## config.mk

```make
export PLATFORM = ihp-sg13g2
export DESIGN_NAME = rwc_challenge_sched
export DESIGN_NICKNAME = d
export VERILOG_FILES = /design/src/rtl/rwc_challenge_sched.sv
export SDC_FILE = /design/constraint.sdc
export NUM_CORES = 1
export LEC_CHECK = 0
export BUFFER_PORTS_ARGS = -buffer_cell sg13g2_buf_2
export CORE_ASPECT_RATIO = 1.25
export CORE_UTILIZATION = 60
export CTS_CLUSTER_DIAMETER = 120
export CTS_CLUSTER_SIZE = 6
export DETAILED_ROUTE_END_ITERATION = 8
export PLACE_DENSITY = 0.83
export SYNTH_ARGS = -nofsm -noshare
export SYNTH_HDL_FRONTEND = slang
export SYNTH_SLANG_ARGS = --single-unit
```

## constraint.sdc

```tcl
create_clock -name clk -period 20.1 [get_ports clk]
set_input_delay 2.01 -clock clk [delete_from_list [all_inputs] [get_ports clk]]
set_output_delay 2.01 -clock clk [all_outputs]
set_load 0.1 [all_outputs]
```

## src/rtl/rwc_challenge_sched.sv

```systemverilog
// rwc_challenge_sched
//   Sequences a batch of NUM_CHAL challenges through one rwc_ctrl
//   read-write-collision generator. Each challenge is evaluated REPEAT times.
//   Each of the 32 rsp_write bits is majority-voted across those evaluations.
//   The result is emitted on a valid/ready stream as one stable word, an
//   instability mask and the challenge index.
//
//   Optional feature (compile-time macro RWC_TIMEOUT_EN): a watchdog aborts the
//   batch if the generator does not answer within TIMEOUT_CYCLES cycles.
//   Without the macro there is no watchdog, RUN waits indefinitely and error
//   is tied to 0.
//
// Ports
//   clk           system clock
//   rst           asynchronous, active-high reset
//   start         begin a batch; only looked at in IDLE
//   busy          high whenever the FSM is not in IDLE
//   done          one-cycle pulse when the batch ends
//   gen_enable    enable for rwc_ctrl
//   cha_data      challenge data for rwc_ctrl (LFSR sequence from SEED)
//   cha_addr      challenge address for rwc_ctrl (BASE_ADDR upwards, mod 1024)
//   available     rwc_ctrl result strobe
//   rsp_write     rwc_ctrl result word
//   rsp_valid     response word valid
//   rsp_ready     consumer accepts the response
//   rsp_data      majority-voted response word
//   rsp_unstable  bits whose REPEAT votes were not unanimous
//   rsp_index     challenge index 0..NUM_CHAL-1
//   error         sticky watchdog flag
module rwc_challenge_sched #(
  parameter int          NUM_CHAL       = 16,
  parameter int          REPEAT         = 5,
  parameter int          GAP_CYCLES     = 16,
  parameter logic [9:0]  BASE_ADDR      = 10'd0,
  parameter logic [31:0] SEED           = 32'h2c77_d388,
  parameter int          TIMEOUT_CYCLES = 1024
) (
  input  logic        clk,
  input  logic        rst,
  input  logic        start,
  output logic        busy,
  output logic        done,
  output logic        gen_enable,
  output logic [31:0] cha_data,
  output logic [9:0]  cha_addr,
  input  logic        available,
  input  logic [31:0] rsp_write,
  output logic        rsp_valid,
  input  logic        rsp_ready,
  output logic [31:0] rsp_data,
  output logic [31:0] rsp_unstable,
  output logic [7:0]  rsp_index,
  output logic        error
);

  typedef enum logic [1:0] {
    IDLE,
    RUN,
    GAP,
    EMIT
  } state_t;

  localparam logic [3:0]  REP_LAST  = 4'(REPEAT);
  localparam logic [3:0]  VOTE_HALF = 4'(REPEAT / 2);
  localparam logic [7:0]  IDX_LAST  = 8'(NUM_CHAL - 1);
  localparam logic [15:0] GAP_LAST  = 16'(GAP_CYCLES - 1);

  // Galois LFSR, polynomial x^32+x^22+x^2+x+1.
  function automatic logic [31:0] lfsr_step(input logic [31:0] d);
    return (d >> 1) ^ (d[0] ? 32'h8020_0003 : 32'h0000_0000);
  endfunction

  state_t      state, state_d;
  logic [3:0]  vote [32];
  logic [3:0]  vote_d [32];
  logic [3:0]  vote_acc [32];
  logic [31:0] ones, ones_d, zeros, zeros_d;
  logic [3:0]  rep, rep_d, rep_inc;
  logic [7:0]  index, index_d;
  logic [15:0] gap_cnt, gap_cnt_d;

  logic        busy_d, done_d, gen_enable_d, rsp_valid_d;
  logic [31:0] cha_data_d, rsp_data_d, rsp_unstable_d;
  logic [9:0]  cha_addr_d;
  logic [7:0]  rsp_index_d;

`ifdef RWC_TIMEOUT_EN
  localparam logic [31:0] TO_LAST = 32'(TIMEOUT_CYCLES - 1);
  logic [31:0] to_cnt, to_cnt_d;
  logic        error_d;
`endif

  // Vote totals including the sample currently on rsp_write.
  always_comb begin
    for (int i = 0; i < 32; i++) begin
      vote_acc[i] = vote[i] + {3'b000, rsp_write[i]};
    end
  end

  assign rep_inc = rep + 4'd1;

  // NOTE: every signal written here gets a default first, so no path through
  // the case statement can leave one unassigned and infer a latch.
  always_comb begin
    state_d        = state;
    vote_d         = vote;
    ones_d         = ones;
    zeros_d        = zeros;
    rep_d          = rep;
    index_d        = index;
    gap_cnt_d      = gap_cnt;
    done_d         = 1'b0;
    gen_enable_d   = gen_enable;
    cha_data_d     = cha_data;
    cha_addr_d     = cha_addr;
    rsp_valid_d    = rsp_valid;
    rsp_data_d     = rsp_data;
    rsp_unstable_d = rsp_unstable;
    rsp_index_d    = rsp_index;
`ifdef RWC_TIMEOUT_EN
    to_cnt_d       = to_cnt;
    error_d        = error;
`endif

    case (state)
      IDLE: begin
        if (start) begin
          state_d      = RUN;
          gen_enable_d = 1'b1;
          index_d      = '0;
          rep_d        = '0;
          ones_d       = '0;
          zeros_d      = '0;
          for (int i = 0; i < 32; i++) vote_d[i] = '0;
          cha_addr_d   = BASE_ADDR;
          cha_data_d   = SEED;
`ifdef RWC_TIMEOUT_EN
          to_cnt_d     = '0;
`endif
        end
      end

      RUN: begin
        if (available) begin
          gen_enable_d = 1'b0;
          vote_d       = vote_acc;
          ones_d       = ones | rsp_write;
          zeros_d      = zeros | ~rsp_write;
          rep_d        = rep_inc;
          gap_cnt_d    = '0;
          if (rep_inc == REP_LAST) begin
            state_d        = EMIT;
            rsp_valid_d    = 1'b1;
            rsp_unstable_d = ones_d & zeros_d;
            rsp_index_d    = index;
            for (int i = 0; i < 32; i++) rsp_data_d[i] = (vote_acc[i] > VOTE_HALF);
          end else begin
            state_d = GAP;
          end
        end
`ifdef RWC_TIMEOUT_EN
        else if (to_cnt == TO_LAST) begin
          // Generator never answered: abort the whole batch.
          gen_enable_d = 1'b0;
          error_d      = 1'b1;
          done_d       = 1'b1;
          state_d      = IDLE;
        end else begin
          to_cnt_d = to_cnt + 32'd1;
        end
`endif
      end

      GAP: begin
        if (gap_cnt == GAP_LAST) begin
          state_d      = RUN;
          gen_enable_d = 1'b1;
`ifdef RWC_TIMEOUT_EN
          to_cnt_d     = '0;
`endif
        end else begin
          gap_cnt_d = gap_cnt + 16'd1;
        end
      end

      EMIT: begin
        if (rsp_ready) begin
          rsp_valid_d = 1'b0;
          if (index == IDX_LAST) begin
            done_d  = 1'b1;
            state_d = IDLE;
          end else begin
            state_d    = GAP;
            index_d    = index + 8'd1;
            cha_addr_d = cha_addr + 10'd1;
            cha_data_d = lfsr_step(cha_data);
            rep_d      = '0;
            gap_cnt_d  = '0;
            ones_d     = '0;
            zeros_d    = '0;
            for (int i = 0; i < 32; i++) vote_d[i] = '0;
          end
        end
      end

      default: state_d = IDLE;
    endcase

    busy_d = (state_d != IDLE);
  end

  // NOTE: state uses non-blocking assignments so every register samples the
  // values from before this edge, regardless of statement order.
  always_ff @(posedge clk or posedge rst) begin
    if (rst) begin
      state        <= IDLE;
      // NOTE: the vote counters are a small flop array rather than a RAM, so
      // clearing them in reset costs nothing and keeps them well defined.
      for (int i = 0; i < 32; i++) vote[i] <= '0;
      ones         <= '0;
      zeros        <= '0;
      rep          <= '0;
      index        <= '0;
      gap_cnt      <= '0;
      busy         <= 1'b0;
      done         <= 1'b0;
      gen_enable   <= 1'b0;
      cha_data     <= SEED;
      cha_addr     <= BASE_ADDR;
      rsp_valid    <= 1'b0;
      rsp_data     <= '0;
      rsp_unstable <= '0;
      rsp_index    <= '0;
    end else begin
      state        <= state_d;
      vote         <= vote_d;
      ones         <= ones_d;
      zeros        <= zeros_d;
      rep          <= rep_d;
      index        <= index_d;
      gap_cnt      <= gap_cnt_d;
      busy         <= busy_d;
      done         <= done_d;
      gen_enable   <= gen_enable_d;
      cha_data     <= cha_data_d;
      cha_addr     <= cha_addr_d;
      rsp_valid    <= rsp_valid_d;
      rsp_data     <= rsp_data_d;
      rsp_unstable <= rsp_unstable_d;
      rsp_index    <= rsp_index_d;
    end
  end

`ifdef RWC_TIMEOUT_EN
  always_ff @(posedge clk or posedge rst) begin
    if (rst) begin
      to_cnt <= '0;
      error  <= 1'b0;
    end else begin
      to_cnt <= to_cnt_d;
      error  <= error_d;
    end
  end
`else
  assign error = 1'b0;
`endif

endmodule

```

[Word level (Yosys, flattened, before mapping)]
Index checks and enable logic that the tools add are counted.
W data, S select, Z words.
Word-level totals
  bits in registers: 340
  bits of input ports: 37
  output and inout bits: 119
  logic and storage cells: 199
Operators by class
  add/subtract/negate cells: 36
  magnitude comparators: 32
  eq/ne operators: 13
  muxes and demuxes: 53
  bitwise logic cells: 5
  reduce and logical (&&, ||, !) cells: 13
Operator list (count)
  $mux W128: 4
  $pmux W128 S3: 1
  $mux W32: 9
  $pmux W32 S3: 2
  $add A4 B1 Y4: 32
  $gt A4 B2 Y1 const B: 32
  $mux W16: 4
  $or A32 B32 Y32: 2
  $pmux W32 S2: 1
  $pmux W16 S3: 1
  $and A32 B32 Y32: 1
  $not A32 Y32: 1
  $xor A31 B32 Y32: 1
  $mux W10: 3
  $mux W8: 3
  $pmux W10 S2: 1
  $add A16 B1 Y16 const B: 1
  $eq A16 B4 Y1 const B: 1
  $mux W4: 4
  $pmux W8 S2: 1
  $ne A2 B2 Y1 const B: 7
  $pmux W4 S3: 1
  $reduce_and A4 Y1: 3
  $add A10 B1 Y10 const B: 1
  16 further kinds: 35

[Logic depth before layout (Yosys ltp)]
Gate-level depths: netlist (run 1).
  depth after elaboration: 6
  depth in mapped cells: 10
  gate-level depth less buffers: 5

[Worst setup path before layout (run 1)]
OpenSTA, ideal clock, no wires.
  path kind: input-to-reg
  start: in rsp_ready
  end: reg rep[1]
  setup time: 0.118 ns
  data arrival time: 2.721 ns
  data required time: 19.982 ns
  path slack: 17.261 ns
  stages: 8
  path buffers: 4
  cell sequence: nand3_1 -> buf_2 -> a21oi_2 -> or2_1 -> buf_4 -> buf_8 -> buf_4 -> nor2_1
Between the ends
  longest elaborated chain between the ends: 2
Ends and longest elaborated chain
  start, declared: line 49  | input logic rsp_ready,
  $ne A2 B2 Y1 (no line)
  $reduce_and A5 Y1 (no line)
  end signal, assigned: line 239  | rep <= rep_d;
  end, declared: line 78  | logic [3:0] rep, rep_d, rep_inc;
No other way between the ends.
A chain may end at the register's enable or synchronous reset.

[Worst setup path in the final report (run 1)]
  start: in available
  end: reg rsp_data[30]
Between the ends
  longest elaborated chain between the ends: 1
Ends and longest elaborated chain
  start, declared: line 46  | input logic available,
  $reduce_and A3 Y1 (no line)
  end signal, assigned: line 248  | rsp_data <= rsp_data_d;
  end, declared: line 50  | output logic [31:0] rsp_data,
No other way between the ends.

==> results.json, run 1 <==
{
  "outcome": "complete, but fails checks",
  "failed_checks": "max-fanout violations",
  "clkPwrFrac_pct": 33.2,
  "worstPathRequired_ns": 20.37,
  "power_density_nw_per_um2": 71.2,
  "grt_max_degree": 17,
  "port_buffers": 154,
  "rsz0062_at_grt": "false",
  "overflow": 0,
  "critPathKind": "input pin to flip-flop",
  "clk_pin_slew_ns": 0.02,
  "cts_made_buffers": 74,
  "critPathLaunchType": "input pin",
  "ys_seq_elements": 340,
  "setup_violations": 0,
  "critical_path.max_fanout": 8,
  "cpMostUsedCell": "buf_1",
  "cts-root-buf": "buf_8",
  "ys_top_cells_by_area": "dfrbpq_1, o21ai_1, nor2_1",
  "synth_cells": 1777,
  "wl_metal3_mm": 21.8,
  "rr_endpoint": "rsp_data[30]$_DFFE_PP0P_",
  "layout_min_cycle_time_ns": 3.59,
  "postCtsResizedCells": 0,
  "min_path_cells": 2,
  "arrival_ns": 3.85,
  "postCtsHoldBufs": 0,
  "wl_metal2_mm": 30.0,
  "seqPwrFrac_pct": 48.9,
  "syn-cell-area_um2": 29900,
  "grt_first_pass_wirelength_mm": 86.3,
  "worst-path-buf-inv": 6,
  "gp_congestion": 0.493,
  "hpwl_mm": 38.8,
  "ys_seq_area_share_pct": 55.7,
  "dp_cells": 1921,
  "start_util_pct": 61.1,
  "area_growth_pct": 15.4,
  "fin_nets": 2034,
  "slew_viol_final": 0,
  "drv_cap": 0,
  "via_count": 13200,
  "cts_tree": "built",
  "fmaxAchievable_ghz": 0.279,
  "hold_path.class": "flip-flop to flip-flop",
  "die_w_um": 235,
  "synth_top_cell_area_share_pct": 55.7,
  "hold_ws_ns": 0.275,
  "drc": 0,
  "critical_path.cell_chain": "buf_2, and2_1, nand4_1, buf_1, buf_1, buf_1, buf_1, buf_1, a221oi_1, a21o_1",
  "hold_viol_final": 0,
  "dieHeight_um": 285,
  "fin_setup_tns_ns": 0,
  "crit_path_end_kind": "flip-flop",
  "cp_slowest_cell": "nand4_1",
  "wl_metal4_mm": 2.21,
  "grt_pass1_vias": 12900,
  "num_antenna_cells": 0,
  "ant_nets": 0,
  "worst_pin_slew_ns": 0.424,
  "post-cts-setup-buffers": 0,
  "p_sw_share_pct": 25.8,
  "worstHoldStart": "rsp_unstable[10]$_DFFE_PP0P_",
  "rr_worst_depth": 10,
  "rows": 65,
  "final_cells": 2003,
  "r2r_start": "state[0]$_DFF_PP0_",
  "switching_power_uw": 634,
  "yosysWarnings": 1,
  "combPwrFrac_pct": 17.8,
  "core_um2": 48900,
  "pin_count": 156,
  "grt_use_total_pct": 10.6,
  "htreeDepth": 4,
  "finalPower_uw": 2450,
  "yosys.area.top_type": "dfrbpq_1",
  "die-area_um2": 66800,
  "cts.sinks": 340,
  "slew_headroom_pct": 83.1,
  "ys_types": 33,
  "finalCritPeriodShare_pct": 17.8,
  "slowest_delay_ns": 0.34,
  "crit_family": "buffers and inverters",
  "syn-mean-instance-area_um2": 16.8,
  "skew_ns": 0.00691,
  "holdPathEnd": "rsp_unstable[10]$_DFFE_PP0P_",
  "antenna_found_initial": 0,
  "post_drt_wl_per_cell_um": 27.0,
  "p_int_uw": 1820,
  "ir_drop_mv": 4.37,
  "via_per_inst": 6.57,
  "clk_path_buf_depth": 3,
  "drt_iter0_drc": 792,
  "syn-num-nets": 1814,
  "rrSetupSlack_ns": 17.72,
  "synth_top_flop_cell": "dfrbpq_1",
  "fanout_violations": 1,
  "clock_latency_ns": 0.39,
  "power.leakage_uw": 1.17,
  "wl_mm": 54.1,
  "dr.pass1.iters": 5,
  "final_layout_size_suffix_gt1_share_pct": 12.0,
  "n_tap_cell": 0
}
-- worst max path at each step --
| stage | cells after the start | endpoint | from |
|---|---|---|---|
| final | 10 | rsp_data[30]$_DFFE_PP0P_ | available |
| after CTS | 10 | rsp_data[30]$_DFFE_PP0P_ | available |
| after global placement | 10 | rsp_data[28]$_DFFE_PP0P_ | available |
| after floorplan | 1 | busy$_DFF_PP0_ | rst |
| after global routing | 10 | rsp_data[30]$_DFFE_PP0P_ | available |
| after detailed placement | 10 | rsp_data[28]$_DFFE_PP0P_ | available |
-- cell families after synthesis --
kind of cell,share of synthesized area [%]
xor+xnor,3.25
buf+inv,7.18
other cells,0.0243
compound gates,14.6
mux,0.546
flops,55.7
simple gates,18.7
-- flip-flops by register name, indices dropped and copies added, names as in the netlist, 4 cells and up --
register	flops
cha_addr	10
cha_data	32
gap_cnt	16
index	8
ones	32
rep	4
rsp_data	32
rsp_index	8
rsp_unstable	32
vote	128
zeros	32
-- power by group through the flow --
| stage | sequential (µW) | combinational [µW] | clock (µW) |
|---|---|---|---|
| 6_report | 1200 | 437 | 816 |
| 5_1_grt | 1210 | 477 | 846 |
| 4_1_cts | 1200 | 437 | 818 |
| 3_5_place_dp | 1200 | 430 | 0 |
| 3_3_place_gp | 1200 | 418 | 0 |
| 2_1_floorplan | 1270 | 293 | 0 |
-- layout by cell type, fill, tap and decap left out, types with 23 or more instances in the layout --
master,synthesis,final
buf_2,52,154
and3_1,25,25
buf_1,92,160
nand2_1,149,149
xor2_1,62,62
a21o_1,69,69
and2_1,52,52
a21oi_1,122,122
nand2b_1,23,23
dfrbpq_1,340,340
buf_16,0,80
inv_1,96,96
a221oi_1,26,26
o21ai_1,200,200
nor2_1,225,225
nand3_1,95,95
-- area by class of cell --
type / instances / area (µm²)
fillers: 2079 / 14400
inverters: 96 / 523
clock buffers: 81 / 3650
tie cells: 1 / 7.26
flip-flops and latches: 340 / 16700
multi-input cells: 1170 / 11100
clock inverters: 1 / 7.26
repair buffers: 314 / 2560
-- through the flow --
step | area, µm² | setup WS [ns] | utilization, %
global placement | 30800 | 16.30 | 63.0
finish | 34500 | 16.51 | 70.5
CTS | 34500 | 16.55 | 70.5
detailed placement | 30800 | 16.18 | 63.0
global route | 34500 | 16.40 | 70.5
floorplan | 29900 | 12.16 | -
-- layer usage --
metal	global-route usage [%]	part of all wire, %
Metal5	0	0.0092
Metal4	0.181	4.1
Metal3	15.2	40
Metal2	28.2	56
-- worst reg2reg max path: stages, from the launching register on --
cell and delay (ns):
dfrbpq_1 0.21, nor2b_2 0.24, and2_1 0.26, nand4_1 0.35, buf_1 0.24, buf_1 0.19, buf_1 0.20, buf_1 0.17
buf_1 0.16, a221oi_1 0.13, a21o_1 0.11
-- Yosys cell counts, types with 9 or more instances --
library cell,count
nand4_1,22
a21oi_1,122
nor2_1,225
mux2_1,9
buf_2,52
nand2_1,149
a22oi_1,17
a21o_1,69
o21ai_1,200
nand2b_1,23
buf_8,12
nand3_1,95
and2_1,52
nor3_1,11
nand3b_1,21
a221oi_1,26
inv_1,96
buf_1,92
xor2_1,62
and3_1,25
dfrbpq_1,340
buf_4,14
Note: power is estimated with default switching activity, not from simulation.
==> run 2: changes to the inputs <==
- CORE_UTILIZATION: 60 -> 53
- PLACE_DENSITY: 0.83 -> 0.78
- clock period: 20.1 -> 2.88 ns (I/O delays scaled with it)
==> run 2 against run 1 <==
- the run still ends with max-fanout violations unresolved
- cell count grew 0.60%
- routed wire length shrank 3.9%
- total power grew to 7.0 times the previous value
- critical endpoint is now rsp_data[16]$_DFFE_PP0P_
- largest power group unchanged
==> results.json, run 2 (synthesis results as in run 1) <==
{
  "grt_first_pass_wirelength_mm": 85.1,
  "worstPathRequired_ns": 3.15,
  "crit_cells": 7,
  "ir_drop_mv": 12.1,
  "ant_nets": 0,
  "drc": 0,
  "failed_checks": "max-fanout violations",
  "area_growth_pct": 15.7,
  "grt_max_degree": 17,
  "clkPwrFrac_pct": 33.2,
  "hold_path.class": "input pin to flip-flop",
  "rr_endpoint": "rsp_data[16]$_DFFE_PP0P_",
  "outcome": "complete, but fails checks",
  "num_antenna_cells": 0,
  "rrSetupSlack_ns": 0.89,
  "slew_headroom_pct": 74.9,
  "gp_congestion": 0.495,
  "slowest_delay_ns": 0.57,
  "postCtsHoldBufs": 0,
  "hold_ws_ns": 0.135,
  "worst-path-buf-inv": 3,
  "cts_tree": "built",
  "hold_viol_final": 0,
  "post-cts-setup-buffers": 0,
  "cpMostUsedCell": "buf_1",
  "clk_pin_slew_ns": 0.02,
  "cts-root-buf": "buf_8",
  "p_int_uw": 12700,
  "grt_use_total_pct": 9.32,
  "critical_path.cell_chain": "nor2b_2, and2_1, nand4_1, buf_2, buf_1, buf_1, a21o_1",
  "clk_path_buf_depth": 3,
  "pin_count": 156,
  "critical_path.max_fanout": 8,
  "switching_power_uw": 4370,
  "setup_violations": 0,
  "wl_mm": 52.0,
  "htreeDepth": 4,
  "clock_latency_ns": 0.40,
  "grt_pass1_vias": 12900,
  "drv_cap": 0,
  "cp_slowest_cell": "nand4_1",
  "power.leakage_uw": 1.55,
  "overflow": 0,
  "start_util_pct": 54.0,
  "slew_viol_final": 0,
  "postCtsResizedCells": 0,
  "min_path_cells": 3,
  "die-area_um2": 74400,
  "critPathLaunchType": "flip-flop",
  "final_common_cell": "dfrbpq_1",
  "cts_made_buffers": 74,
  "hpwl_mm": 37.9,
  "worstHoldStart": "rsp_write[23]",
  "fill_cells": 2648,
  "combPwrFrac_pct": 17.8,
  "regMostFlops": "vote",
  "post_drt_wl_per_cell_um": 25.8,
  "seqPwrFrac_pct": 49.0,
  "core_um2": 55300,
  "cts.sinks": 340,
  "skew_ns": 0.00933,
  "crit_path_end_kind": "flip-flop",
  "critPathCapture": "rsp_data[16]$_DFFE_PP0P_",
  "arrival_ns": 2.27,
  "largest_reg_flops": 128,
  "crit_start": "state[0]$_DFF_PP0_",
  "layout_common_cells": "dfrbpq_1, nor2_1, o21ai_1",
  "fin_nets": 2046,
  "antenna_found_initial": 0,
  "rows": 69,
  "fmaxAchievable_ghz": 0.502,
  "critPathKind": "flip-flop to flip-flop",
  "n_tap_cell": 0,
  "fanout_violations": 1,
  "dr.pass1.iters": 5,
  "via_count": 12700,
  "finalCritPeriodShare_pct": 69.2,
  "rr_worst_depth": 7,
  "fin_setup_tns_ns": 0,
  "via_per_inst": 6.32,
  "rsz0062_at_grt": "false",
  "p_sw_share_pct": 25.6,
  "dieHeight_um": 301,
  "final_layout_size_suffix_gt1_share_pct": 12.2,
  "port_buffers": 154,
  "r2r_start": "state[0]$_DFF_PP0_",
  "die_w_um": 247,
  "crit_family": "simple AND/OR/NAND/NOR gates",
  "drt_iter0_drc": 650,
  "layout_min_cycle_time_ns": 1.99,
  "power_density_nw_per_um2": 494,
  "worst_pin_slew_ns": 0.628
}
-- run 2: changes by cell type in the layout (fill, tap and decap cells not counted) --
cell / previous run / this run
inv_4: 0 / 1
buf_1: 160 / 167
buf_2: 154 / 159
inv_1: 96 / 95
-- run 2: final cells by class --
cell class	instances	area, µm²	share of cell area (%)
tie	1	7.26	0.0210
clock buffer	81	3650	10.6
sequential	340	16700	48.1
multi-input combinational	1170	11100	32.1
timing repair buffer	326	2650	7.67
clock inverter	1	7.26	0.0210
inverter	96	528	1.53
-- run 2: worst min path at each step --
| stage | slack, ns | end |
|---|---|---|
| after floorplan | 0.26 | ones[23]$_DFFE_PP0P_ |
| after global placement | 0.27 | rsp_unstable[11]$_DFFE_PP0P_ |
| after detailed placement | 0.27 | zeros[14]$_DFFE_PP0P_ |
| after CTS | 0.07 | vote[120]$_DFFE_PP0P_ |
| after global routing | 0.1 | ones[11]$_DFFE_PP0P_ |
| final | 0.13 | vote[32]$_DFFE_PP0P_ |
-- run 2: worst min-delay path, stage by stage --
cell,delay [ns]
buf_2,0.09
a21oi_1,0.08
a21oi_1,0.03
-- run 2: metal layers --
layer	track usage, %	vias to the layer above	wire, µm
Metal5	0	-	24
Metal4	0.0117	4	1120
Metal3	13.9	210	21900
Metal2	24.6	5828	28900
Metal1	-	6695	-
-- run 2: power groups by stage --
| stage | combinational [µW] | sequential [µW] | clock [µW] |
|---|---|---|---|
| 2_1_floorplan | 2040 | 8730 | 0 |
| 3_3_place_gp | 2950 | 8370 | 0 |
| 3_5_place_dp | 3020 | 8400 | 0 |
| 4_1_cts | 3050 | 8370 | 5720 |
| 5_1_grt | 3330 | 8460 | 5920 |
| 6_report | 3030 | 8370 | 5680 |
-- run 2: stage by stage --
stage / area (µm²) / setup slack [ns] / instances / util (%) / total power (µW)
2_1_floorplan: 29900 / 0.908 / 1777 / - / 10800
3_3_place_gp: 30900 / 0.895 / 1933 / 55.9 / 11300
6_report: 34600 / 0.888 / 2015 / 62.5 / 17100
5_1_grt: 34600 / 0.640 / 2015 / 62.5 / 17700
3_5_place_dp: 30900 / 0.783 / 1933 / 55.9 / 11400
4_1_cts: 34600 / 0.789 / 2015 / 62.5 / 17100
